**src/rtl/driver_motoare_pwm_pkg.sv**
```systemverilog
// Shared definitions for the dual-channel H-bridge PWM driver.
package pachet_motoare;

  // Per-channel operating states
  typedef enum logic [1:0] {
    FRANA = 2'd0,  // stopped, bridge off
    PAUZA = 2'd1,  // dead time before a reversal
    RAMPA = 2'd2,  // soft-start duty ramp
    MERS  = 2'd3   // running at full duty
  } stare_t;

  // Direction command encoding
  localparam logic [1:0] DIR_STOP    = 2'b00;
  localparam logic [1:0] DIR_INAINTE = 2'b01;
  localparam logic [1:0] DIR_INAPOI  = 2'b10;

  // Only forward and reverse drive the motor; 00 and 11 both mean stop
  function automatic logic dir_valida(input logic [1:0] d);
    return (d == DIR_INAINTE) || (d == DIR_INAPOI);
  endfunction

endpackage

```
**src/rtl/driver_motoare_pwm_canal_motor.sv**
```systemverilog
// One motor channel: command synchronizer, state machine, duty ramp,
// reversal dead time and registered H-bridge pins.
module canal_motor
  import pachet_motoare::*;
#(
  parameter int PWM_BITS    = 8,
  parameter int DUTY_START  = 64,
  parameter int DUTY_MAX    = 256,
  parameter int RAMP_STEP   = 16,
  parameter int DEAD_CYCLES = 50000
) (
  input  logic                clk,
  input  logic                rst_n,
  input  logic [1:0]          cmd,
  input  logic [PWM_BITS-1:0] cnt_nx,  // counter value after the next edge
  input  logic                wrap,    // next edge starts a new PWM period
  output logic                in1,
  output logic                in2,
  output logic                en,
  output logic                ocupat
);

  localparam int DW = (DEAD_CYCLES > 1) ? $clog2(DEAD_CYCLES) : 1;
  localparam logic [DW-1:0]       DEAD_LOAD = DW'(DEAD_CYCLES - 1);
  localparam logic [PWM_BITS+1:0] STEP_W    = (PWM_BITS + 2)'(RAMP_STEP);
  localparam logic [PWM_BITS+1:0] START_W   = (PWM_BITS + 2)'(DUTY_START);
  localparam logic [PWM_BITS+1:0] MAX_W     = (PWM_BITS + 2)'(DUTY_MAX);
  localparam logic [PWM_BITS:0]   DUTY_TOP  = MAX_W[PWM_BITS:0];

  // Clamp a widened duty value to the ramp ceiling
  function automatic logic [PWM_BITS:0] sat(input logic [PWM_BITS+1:0] v);
    return (v >= MAX_W) ? DUTY_TOP : v[PWM_BITS:0];
  endfunction

  logic [1:0]          sync1, sync2;
  stare_t              stare, stare_nx;
  logic [1:0]          dir, dir_nx, tinta, tinta_nx;
  logic [PWM_BITS:0]   duty, duty_nx;
  logic [DW-1:0]       mort, mort_nx;
  logic                in1_nx, in2_nx, en_nx, ocupat_nx, run_nx;

  // Two-stage synchronizer for the asynchronous command bits
  // NOTE: sequential blocks use non-blocking assignments so every register
  // samples pre-edge values; blocking here would collapse the two stages.
  always_ff @(posedge clk or negedge rst_n) begin
    if (!rst_n) begin
      sync1 <= DIR_STOP;
      sync2 <= DIR_STOP;
    end else begin
      sync1 <= cmd;
      sync2 <= sync1;
    end
  end

  // State register together with direction, target, duty and dead counter
  always_ff @(posedge clk or negedge rst_n) begin
    if (!rst_n) begin
      stare <= FRANA;
      dir   <= DIR_STOP;
      tinta <= DIR_STOP;
      duty  <= '0;
      mort  <= '0;
    end else begin
      stare <= stare_nx;
      dir   <= dir_nx;
      tinta <= tinta_nx;
      duty  <= duty_nx;
      mort  <= mort_nx;
    end
  end

  // Next-state logic: transitions, ramp steps and dead-time countdown
  // NOTE: every variable gets a hold default first, so no path leaves one
  // unassigned and no latch is inferred.
  always_comb begin
    stare_nx = stare;
    dir_nx   = dir;
    tinta_nx = tinta;
    duty_nx  = duty;
    mort_nx  = mort;
    unique case (stare)
      FRANA: begin
        if (dir_valida(sync2)) begin
          stare_nx = RAMPA;
          dir_nx   = sync2;
          duty_nx  = '0;
        end
      end
      RAMPA, MERS: begin
        if (!dir_valida(sync2)) begin
          stare_nx = FRANA;
          duty_nx  = '0;
        end else if (sync2 != dir) begin
          stare_nx = PAUZA;
          tinta_nx = sync2;
          mort_nx  = DEAD_LOAD;
          duty_nx  = '0;
        end else if (stare == RAMPA && wrap) begin
          // First boundary of a ramp loads the start duty, later ones step it
          duty_nx = (duty == '0) ? sat(START_W) : sat({1'b0, duty} + STEP_W);
          if (duty_nx == DUTY_TOP) stare_nx = MERS;
        end
      end
      PAUZA: begin
        if (!dir_valida(sync2)) begin
          stare_nx = FRANA;
          duty_nx  = '0;
        end else begin
          // A new direction mid-pause only retargets; the countdown keeps going
          tinta_nx = sync2;
          if (mort == '0) begin
            stare_nx = RAMPA;
            dir_nx   = sync2;
          end else begin
            mort_nx = mort - 1'b1;
          end
        end
      end
      default: stare_nx = FRANA;
    endcase
  end

  // Pin values derived from next-state values so the pins register with the state
  always_comb begin
    run_nx    = (stare_nx == RAMPA) || (stare_nx == MERS);
    in1_nx    = run_nx && (dir_nx == DIR_INAINTE);
    in2_nx    = run_nx && (dir_nx == DIR_INAPOI);
    en_nx     = run_nx && ({1'b0, cnt_nx} < duty_nx);
    ocupat_nx = (stare_nx == PAUZA) || (stare_nx == RAMPA);
  end

  // Pin registers: glitch-free outputs, cleared asynchronously by reset
  always_ff @(posedge clk or negedge rst_n) begin
    if (!rst_n) begin
      in1    <= 1'b0;
      in2    <= 1'b0;
      en     <= 1'b0;
      ocupat <= 1'b0;
    end else begin
      in1    <= in1_nx;
      in2    <= in2_nx;
      en     <= en_nx;
      ocupat <= ocupat_nx;
    end
  end

endmodule

```
**src/rtl/driver_motoare_pwm.sv**
```systemverilog
// Dual H-bridge PWM driver: shared free-running PWM counter feeding two
// independent motor channels (A right, B left).
module driver_motoare_pwm
  import pachet_motoare::*;
#(
  parameter int PWM_BITS    = 8,
  parameter int DUTY_START  = 64,
  parameter int DUTY_MAX    = 256,
  parameter int RAMP_STEP   = 16,
  parameter int DEAD_CYCLES = 50000
) (
  input  logic       clk,
  input  logic       rst_n,
  input  logic [1:0] directie_driverA,
  input  logic [1:0] directie_driverB,
  output logic       in1_a,
  output logic       in2_a,
  output logic       en_a,
  output logic       in1_b,
  output logic       in2_b,
  output logic       en_b,
  output logic       ocupat_a,
  output logic       ocupat_b
);

  logic [PWM_BITS-1:0] cnt, cnt_nx;
  logic                wrap;

  assign cnt_nx = cnt + 1'b1;
  assign wrap   = &cnt;

  // Free-running PWM counter, wraps from all-ones back to zero
  always_ff @(posedge clk or negedge rst_n) begin
    if (!rst_n) cnt <= '0;
    else        cnt <= cnt_nx;
  end

  canal_motor #(
    .PWM_BITS(PWM_BITS), .DUTY_START(DUTY_START), .DUTY_MAX(DUTY_MAX),
    .RAMP_STEP(RAMP_STEP), .DEAD_CYCLES(DEAD_CYCLES)
  ) u_canal_a (
    .clk(clk), .rst_n(rst_n), .cmd(directie_driverA),
    .cnt_nx(cnt_nx), .wrap(wrap),
    .in1(in1_a), .in2(in2_a), .en(en_a), .ocupat(ocupat_a)
  );

  canal_motor #(
    .PWM_BITS(PWM_BITS), .DUTY_START(DUTY_START), .DUTY_MAX(DUTY_MAX),
    .RAMP_STEP(RAMP_STEP), .DEAD_CYCLES(DEAD_CYCLES)
  ) u_canal_b (
    .clk(clk), .rst_n(rst_n), .cmd(directie_driverB),
    .cnt_nx(cnt_nx), .wrap(wrap),
    .in1(in1_b), .in2(in2_b), .en(en_b), .ocupat(ocupat_b)
  );

endmodule

```
**config.mk**
```make
export PLATFORM = asap7
export DESIGN_NAME = driver_motoare_pwm
export DESIGN_NICKNAME = d
export VERILOG_FILES = /design/src/rtl/driver_motoare_pwm_pkg.sv /design/src/rtl/driver_motoare_pwm_canal_motor.sv /design/src/rtl/driver_motoare_pwm.sv
export SDC_FILE = /design/constraint.sdc
export NUM_CORES = 1
export LEC_CHECK = 0
export ABC_AREA = 1
export BUFFER_PORTS_ARGS = -buffer_cell BUFx2_ASAP7_75t_R
export CORE_ASPECT_RATIO = 0.5
export CORE_MARGIN = 1
export CORE_UTILIZATION = 55
export CORNER = BC
export DETAILED_ROUTE_END_ITERATION = 6
export GPL_TIMING_DRIVEN = 1
export PLACE_DENSITY = 0.74
export REMOVE_ABC_BUFFERS = 1
export SYNTH_ARGS = -nofsm -noshare
export SYNTH_HDL_FRONTEND = slang
export SYNTH_SLANG_ARGS = --single-unit
```
**constraint.sdc**
```tcl
# times in ps, capacitances in fF
create_clock -name clk -period 290 [get_ports clk]
set_input_delay 58 -clock clk [delete_from_list [all_inputs] [get_ports clk]]
set_output_delay 58 -clock clk [all_outputs]
set_load 5 [all_outputs]
```
==> impl_metrics.ini, run 1 <==
[clock_network]
clock_latency_ps = 48
cts-root-buf = BUFx4
cts_tree = built
cts_buffer_depth = 2
postCtsSetupBuffers = 0
numCtsBuffers = 9
clk_pin_slew_worst_paths_ps = 20
h-tree-depth = 3
cts-resized-gates = 0
clock_sinks = 82

[setup_path]
critPathMaxFanout = 14
r2r_start = u_canal_a.mort[2]$_DFFE_PN0P_
worst_ep_arrival_time_ps = 311
crit_top_cell = NOR2x1
cpMaxStageDelayCell = DFFASRHQNx1
worstSetupPathType = reg -> reg
cpPeakStageDelay_ps = 49
cp-start-kind = register
setup.worst_path.end_class = register
cp-startpoint = u_canal_a.mort[2]$_DFFE_PN0P_
crit_chain = NAND2x1 -> NOR2x1 -> AND2x4 -> NAND3x1 -> NOR2x1 -> NAND3x1 -> NOR2x1 -> NAND2x1 -> NOR2x1 -> OAI21x1 -> NAND2x2 -> OAI21x1
worstPathRequired_ps = 324

[synthesis]
synthArstFlopShare = 1.00
ys_types = 34
seq_area_frac_synth = 0.376
ys_warn_count = 1
synth-main-ff-cell = DFFASRHQNx1
synth_area_leaders = DFFASRHQNx1, OAI21x1, NAND2x1
yosysTopAreaCellShare = 0.376
synth_top_area_cell = DFFASRHQNx1
synth.avg_cell_area_um2 = 0.134
yosysMostFrequentCell = INVx1
synthCells = 618
synth.ff_latch_count = 82
synth_common_cells = INVx1, DFFASRHQNx1, NAND2x1, OAI21x1, NOR2x1
syn_area_um2 = 82.7

[detailed_routing]
drt_pre_antenna_iters = 3
dr_wl_m3_um = 677
num_vias = 5165
drc = 0
ant_nets = 0
vias_per_cell = 6.46
dr_wl_m4_um = 77
wl_m2_um = 483
wl_um = 1250
top_layer_used = M5
avgRoutedWirePerCell_um = 1.57
first_iter_violations = 123

[die]
die_y_um = 10.7
die_area_um2 = 206
num_io_pins = 14
dieWidth_um = 19.3
core_um2 = 145
start_util = 0.572
rows = 31

[sta]
worst_slew_pin_slew_ps = 77.3
tns_ps = 0
maxSlewHeadroom = 0.758
rsz0062_at_grt = false
finalHoldViolCount = 0
post-route-period-util = 0.955
report.final.slew_viol_count = 0
setup_viol = 0
period_needed_ps = 277
fin_skew_ps = 3.99
max_freq_mhz = 3610

[cells_and_area]
nNetsFinal = 739
num_antenna_cells = 0
fill_cells = 793
area_growth_pct = 11.3
drive_above_1_share = 0.199
finish.instance_area_um2 = 92.1
final_util = 0.637

[job]
maxCapViolCount = 0

[placed_design]
place_area_um2 = 90.1
portBuffers = 13
hpwlAfterDp_um = 987
globalplace.congestion = 0.577

[global_route]
grt_pass1_wl_um = 2200
grt_util_all_layers = 0.0821
grt_pass1_vias = 5029
grt_max_degree = 41
grt-ovfl-total = 0

[worst_hold_path]
hp-start = directie_driverA[1]
hold_class = in -> reg

[pwr]
p_per_area_mw_per_mm2 = 20100
total_power_mw = 1.85
vdd_drop_max_mv = 6.59
power_leakage_nw = 47.5

[run_status]
status = finished clean
logic make-up after synthesis:
kind of cell,count (synthesis),synth area share
AND/OR/NAND/NOR,235,0.286
AO/OA/AOI/OAI,146,0.199
buffers and inverters,120,0.0728
flip-flops,82,0.376
XOR/XNOR,33,0.0645
adder cells (fa/ha/maj),1,0.00159
other,1,0.000529
layout make-up:
type,instances,area [µm²],area share
Multi-Input combinational cell,415,45.6,0.495
Sequential cell,82,31.1,0.337
Inverter,108,4.90,0.0532
Tie cell,82,3.59,0.0389
Timing Repair Buffer,35,3.11,0.0337
Clock buffer,14,1.87,0.0203
Tap cell,62,1.81,0.0196
Clock inverter,2,0.175,0.00190
through the flow:
step                      setup WS [ps]  hold WS (ps)  std cells
after floorplan                   -17.9          30.8        687
after global placement             19.8          30.9        784
after detailed placement           16.1          31.1        784
after CTS                          11.8          4.70        800
after global routing               1.55          3.05        800
final                              12.9          6.84        800
metal layers:
metal | vias to the layer above | GRT usage
M7 | - | 0
M6 | 0 | 0
M5 | 0 | 0.0125
M4 | 20 | 0.0224
M3 | 162 | 0.182
M2 | 2897 | 0.181
M1 | 2086 | -
registers in the layout, indices dropped and copies added, names as in the netlist, 8 cells and up:
| signal | flops |
|---|---|
| cnt | 8 |
| u_canal_a.duty | 9 |
| u_canal_a.mort | 16 |
| u_canal_b.duty | 9 |
| u_canal_b.mort | 16 |
worst paths after layout:
check                                                      to  slack, ps  cells past startpoint
worst min register to register   u_canal_b.sync2[1]$_DFF_PN0_         31                      1
worst max-delay path            u_canal_a.mort[0]$_DFFE_PN0P_         13                     12
max in group asynchronous         u_canal_b.duty[2]$_DFF_PN0_        207                      2
min in group asynchronous        u_canal_a.sync2[1]$_DFF_PN0_         18                      1
worst max register to register  u_canal_a.mort[0]$_DFFE_PN0P_         13                     12
worst min-delay path             u_canal_a.sync1[1]$_DFF_PN0_          7                      1
layout by cell type (no fill, tap or decap), drive strengths merged:
cell type / n
AOI21: 33
OA21: 16
AND4: 3
XNOR2: 12
NOR2: 72
AO21: 16
OAI21: 77
AND2: 23
OR3: 2
OR2: 6
BUF: 49
OR4: 2
NOR3: 12
DFFASRHQN: 82
OAI22: 1
OA22: 1
INV: 110
AOI22: 2
XOR2: 21
NAND2: 84
TIEHI: 82
MAJ: 1
NAND3: 17
AND3: 14
power by group:
group | internal [mW] | switching, mW
sequential | 0.466 | 0.0970
combinational | 0.377 | 0.594
clock | 0.168 | 0.151
worst max-delay path, delay by kind of cell (launching register included):
kind | cells | cell delay [ps]
simple gates | 10 | 171
flops | 1 | 49
compound gates | 2 | 36
timing repair:
action                                  in CTS  in global routing
hold buffers                                 0                  0
endpoints found under the setup margin       0                  8
endpoints found under the hold margin        0                  0
Power figures use the tool's default switching activity.
==> inputs of run 2 (changes only) <==
- ABC_AREA: 1 -> 0
- clock period: 290 -> 310 ps (I/O delays scaled with it)
==> impl_metrics.ini, run 2 <==
[setup_path]
path_depth = 9
cp-start-kind = register
crit_chain = AND5x1 -> AND5x1 -> AND5x2 -> OR3x2 -> OA21x2 -> NOR2x2 -> BUFx3 -> OA21x2 -> OAI21x1
cpMaxStageDelayCell = DFFASRHQNx1
r2r_cells = 9
critPathMaxFanout = 11
cpPeakStageDelay_ps = 53
worstSetupPathType = reg -> reg
path_buf_inv = 1
cpLargestDelayFamily = simple AND/OR/NAND/NOR gates
setup.worst_path.end_class = register
worstPathRequired_ps = 343
worst_ep_arrival_time_ps = 329

[cells_and_area]
area_growth_pct = 11.8
finish.instance_area_um2 = 77.5
regArea_um2 = 31.1
layout_common_cells = DFFASRHQNx1, TIEHIx1, INVx1
multi_input_area_um2 = 33.7
nNetsFinal = 587
fill_cells = 646
reg_top3 = u_canal_a.mort: 16 flops, u_canal_b.mort: 16 flops
num_antenna_cells = 0
drive_above_1_share = 0.285

[clock_network]
cts-resized-gates = 0
cts_tree = built
clock_sinks = 82
cts_hold_buffers = 0
cts-root-buf = BUFx4
cts_buffer_depth = 2
clk_pin_slew_worst_paths_ps = 21
numCtsBuffers = 9
h-tree-depth = 3
clock_latency_ps = 49

[synthesis]
synth_top_area_cell = DFFASRHQNx1
ys_types = 48
yosysTopAreaCellShare = 0.448
synth_common_cells = DFFASRHQNx1, INVx1, OA21x2, AO21x1, AND3x1
synth_compound_area_frac = 0.218
yosys.area_share.simple = 0.211
synth_fa_ha_area_frac = 0.00757
synth_area_leaders = DFFASRHQNx1, OA21x2, INVx1
syn_area_um2 = 69.3
synthArstFlopShare = 1.00
synth.avg_cell_area_um2 = 0.147
seq_area_frac_synth = 0.448
synth_comb_area_leader = compound AO/OA/AOI/OAI gates
yosysMostFrequentCell = DFFASRHQNx1
synth-main-ff-cell = DFFASRHQNx1
ys_warn_count = 1
synthXorXnorAreaFrac = 0.0488
synthCells = 471
synth.ff_latch_count = 82

[pwr]
power_leakage_nw = 40.3
pwr-share-clk = 0.212
seqPwrFrac = 0.350
p_int_uw = 765
combinationalPowerShare = 0.438
p_per_area_mw_per_mm2 = 16600
p_sw_uw = 521
p_sw_frac = 0.405
vdd_drop_max_mv = 4.72

[global_route]
grt_max_degree = 32
grt_pass1_vias = 4210
grt_pass1_wl_um = 1890
grt_util_all_layers = 0.0796
grt-ovfl-total = 0

[sta]
finalHoldViolCount = 0
worst_slew_pin_slew_ps = 98.3
rsz0062_at_grt = false
tns_ps = 0
setup_ws_ps = 14.0
period_needed_ps = 296
maxSlewHeadroom = 0.693
max_freq_mhz = 3380
report.final.slew_viol_count = 0
setup_viol = 0
post-route-period-util = 0.955
fin_skew_ps = 4.22

[detailed_routing]
num_vias = 4665
ant_nets = 0
avgRoutedWirePerCell_um = 1.74
first_iter_violations = 126
drt_pre_antenna_iters = 4
drc = 0
wl_um = 1120
vias_per_cell = 7.24

[die]
dieWidth_um = 17.9
start_util = 0.560
rows = 29
num_io_pins = 14
core_um2 = 124
die_y_um = 9.94
die_area_um2 = 178

[worst_hold_path]
hold_depth = 1
hold_class = in -> reg

[placed_design]
globalplace.congestion = 0.600
place_area_um2 = 75.0
portBuffers = 13
dp_slack_ps = 7.90
hpwlAfterDp_um = 805

[run_status]
status = finished clean

[job]
maxCapViolCount = 0
-- run 2: cell count changes in the layout (fill, tap and decap cells not counted), sizes merged, moves of 19 or more --
cell / change
AO21: +19
INV: -38
NAND2: -65
NOR2: -54
OAI21: -63
-- run 2: cell type report --
class,instances,share of cell area
Clock buffer,12,0.0188
Clock inverter,4,0.00489
Inverter,68,0.0384
Multi-Input combinational cell,305,0.434
Sequential cell,82,0.401
Tap cell,58,0.0218
Tie cell,82,0.0463
Timing Repair Buffer,33,0.0348
-- run 2: path summary, 6_finish.rpt --
| check | start | to | slack, ps |
|---|---|---|---|
| setup / recovery | u_canal_b.mort[1]$_DFFE_PN0P_ | u_canal_b.mort[5]$_DFFE_PN0P_ | 14 |
| hold / removal | directie_driverA[1] | u_canal_a.sync1[1]$_DFF_PN0_ | 10 |
| setup reg to reg | u_canal_b.mort[1]$_DFFE_PN0P_ | u_canal_b.mort[5]$_DFFE_PN0P_ | 14 |
| hold reg to reg | u_canal_b.sync1[0]$_DFF_PN0_ | u_canal_b.sync2[0]$_DFF_PN0_ | 28 |
| max in group asynchronous | rst_n | u_canal_b.sync1[0]$_DFF_PN0_ | 214 |
| min in group asynchronous | rst_n | u_canal_b.duty[0]$_DFF_PN0_ | 28 |
-- run 2: per-layer routing --
metal / part of all wire / global-route usage / routed length [µm] / vias to the layer above
M7: 0 / 0 / 0 / -
M6: 0 / 0 / 0 / 0
M5: 0.018 / 0.0170 / 20 / 0
M4: 0.094 / 0.0202 / 105 / 30
M3: 0.49 / 0.157 / 554 / 279
M2: 0.39 / 0.194 / 439 / 2578
M1: - / - / - / 1778
-- run 2: through the flow --
stage,hold WS (ps),power [mW],cells,utilization
after floorplan,30.8,0.903,537,-
after global placement,31.0,0.990,620,0.605
after detailed placement,31.4,0.994,620,0.605
after CTS,9.24,1.26,636,0.620
after global routing,6.74,1.33,644,0.626
final,9.92,1.29,644,0.626
-- run 2: cells by family after synthesis --
logic type	count (synthesis)
buffers and inverters	83
AO/OA/AOI/OAI	133
other	1
adder cells (fa/ha/maj)	4
flip-flops	82
XOR/XNOR	21
AND/OR/NAND/NOR	147
-- run 2: what timing repair did --
action                                  4_1_cts  5_1_grt
setup buffers                                 0        8
endpoints found under the setup margin        0        1
endpoints found under the hold margin         0        0
-- run 2: power by group through the flow --
stage | logic, mW | registers, mW | clock network [mW]
finish | 0.563 | 0.450 | 0.272
global route | 0.586 | 0.455 | 0.287
CTS | 0.536 | 0.450 | 0.276
detailed placement | 0.534 | 0.459 | 0
global placement | 0.531 | 0.459 | 0
floorplan | 0.443 | 0.460 | 0
-- run 2: worst register-to-register path, delay by kind of cell, from the launching register on --
family | cells | stage delay (ps)
compound gates | 3 | 48
buf+inv | 1 | 23
flops | 1 | 53
simple gates | 5 | 158
==> inputs of run 3 (changes only) <==
- ABC_AREA: 0 -> 1
- HOLD_SLACK_MARGIN: unset -> 2.0
- PLACE_DENSITY: 0.74 -> 0.76
- clock period: 310 -> 260 ps (I/O delays scaled with it)
==> impl_metrics.ini, run 3 (synthesis gave the netlist of run 1 again) <==
[setup_path]
critPathMaxFanout = 5
setup.worst_path.end_class = register
worstPathRequired_ps = 293
cpPeakStageDelay_ps = 57
worstSetupPathType = reg -> reg
path_depth = 13
cpLargestDelayFamily = simple AND/OR/NAND/NOR gates
cp-start-kind = register
worst_ep_arrival_time_ps = 292
cpMaxStageDelayCell = DFFASRHQNx1
r2r_cells = 13
crit_chain = INVx1 -> NAND2x2 -> AOI21x1 -> NAND2x2 -> BUFx3 -> NOR2x2 -> NAND2x1 -> OAI21x1 -> NAND2x1 -> AOI21x1 -> NAND2x1 -> NOR2x1 -> AOI21x1
path_buf_inv = 2

[detailed_routing]
dr_wl_m4_um = 102
drc = 0
wl_m2_um = 508
num_vias = 5453
top_layer_used = M5
vias_per_cell = 6.43
first_iter_violations = 98
ant_nets = 0
avgRoutedWirePerCell_um = 1.62
dr_wl_m3_um = 748
drt_pre_antenna_iters = 3
wl_um = 1370

[die]
dieWidth_um = 19.3
num_io_pins = 14
start_util = 0.572
core_um2 = 145
die_y_um = 10.7
rows = 31
die_area_um2 = 206

[pwr]
p_sw_frac = 0.450
pwr-share-clk = 0.155
p_per_area_mw_per_mm2 = 22200
vdd_drop_max_mv = 6.58
total_power_mw = 2.15
combinationalPowerShare = 0.558
p_int_mw = 1.18
seqPwrFrac = 0.287
power_leakage_nw = 53.0
p_sw_uw = 965

[cells_and_area]
reg_top3 = u_canal_a.mort: 16 flops, u_canal_b.mort: 16 flops
drive_above_1_share = 0.253
num_antenna_cells = 0
stdcell_count = 848
area_growth_pct = 16.6
nNetsFinal = 789
layout_common_cells = INVx1, DFFASRHQNx1, TIEHIx1
final_common_cell = INVx1

[sta]
max_freq_mhz = 3870
maxSlewHeadroom = 0.430
worst_slew_pin_slew_ps = 182
rsz0062_at_grt = true
post-route-period-util = 0.995
setup_viol = 0
whs_ps = 11.6
report.final.slew_viol_count = 0
fin_skew_ps = 3.68
period_needed_ps = 259
finalHoldViolCount = 0

[clock_network]
clk_pin_slew_worst_paths_ps = 20
clock_latency_ps = 49
clock_sinks = 82
h-tree-depth = 3
cts_buffer_depth = 2
cts-root-buf = BUFx4
cts_tree = built
numCtsBuffers = 9

[global_route]
grt_max_degree = 83
grt_pass1_wl_um = 2280
grt_pass1_vias = 5136
grt_util_all_layers = 0.0860
grt-ovfl-total = 0

[placed_design]
hpwlAfterDp_um = 1050
dp_cells = 818
globalplace.congestion = 0.551
portBuffers = 13

[run_status]
status = finished clean

[worst_hold_path]
hold_class = in -> async

[job]
maxCapViolCount = 0
[run 3: area by class of cell]
class / count / area [µm²]
tie: 82 / 3.59
inverter: 108 / 4.91
clock inverter: 1 / 0.0729
sequential: 82 / 31.1
timing repair buffer: 84 / 7.39
tap: 62 / 1.81
fill: 771 / 48.1
multi-input combinational: 416 / 45.9
clock buffer: 13 / 1.74
[run 3: final timing paths]
check,to,start,slack [ps]
min reg2reg,u_canal_a.sync2[0]$_DFF_PN0_,u_canal_a.sync1[0]$_DFF_PN0_,30
min,u_canal_a.sync1[0]$_DFF_PN0_,rst_n,12
max reg2reg,u_canal_b.en$_DFF_PN0_,u_canal_b.sync2[1]$_DFF_PN0_,1
max,u_canal_b.en$_DFF_PN0_,u_canal_b.sync2[1]$_DFF_PN0_,1
min in group clk,u_canal_a.sync1[1]$_DFF_PN0_,directie_driverA[1],12
max in group asynchronous,u_canal_b.mort[9]$_DFFE_PN0P_,rst_n,184
[run 3: power groups by stage]
stage	sequential [mW]	combinational (mW)	clock, mW
CTS	0.618	1.17	0.336
finish	0.616	1.20	0.332
global route	0.623	1.25	0.348
global placement	0.627	1.16	0
floorplan	0.641	0.887	0
detailed placement	0.629	1.17	0
[run 3: metal layers]
layer  GRT usage  up-vias
M1             -     2185
M2         0.188     3031
M3         0.194      216
M4        0.0198       21
M5        0.0139        0
M6             0        0
M7             0        -
[run 3: per-stage QoR]
stage	util	setup TNS [ps]	setup slack [ps]	cell area, µm²
after CTS	0.658	0	2.08	95.2
final	0.667	0	1.35	96.5
after detailed placement	0.643	0	2.17	93.0
after floorplan	-	-780	-47.9	85.2
after global routing	0.667	-9.90	-5.58	96.5
after global placement	0.643	0	6.39	93.0
[run 3: what timing repair did]
item,4_1_cts,5_1_grt
hold buffers,4,0
pin swaps,0,8
hold endpoints to repair,4,0
setup buffers,1,10
resized for setup,1,5
cloned,0,1
endpoints found under the setup margin,2,25
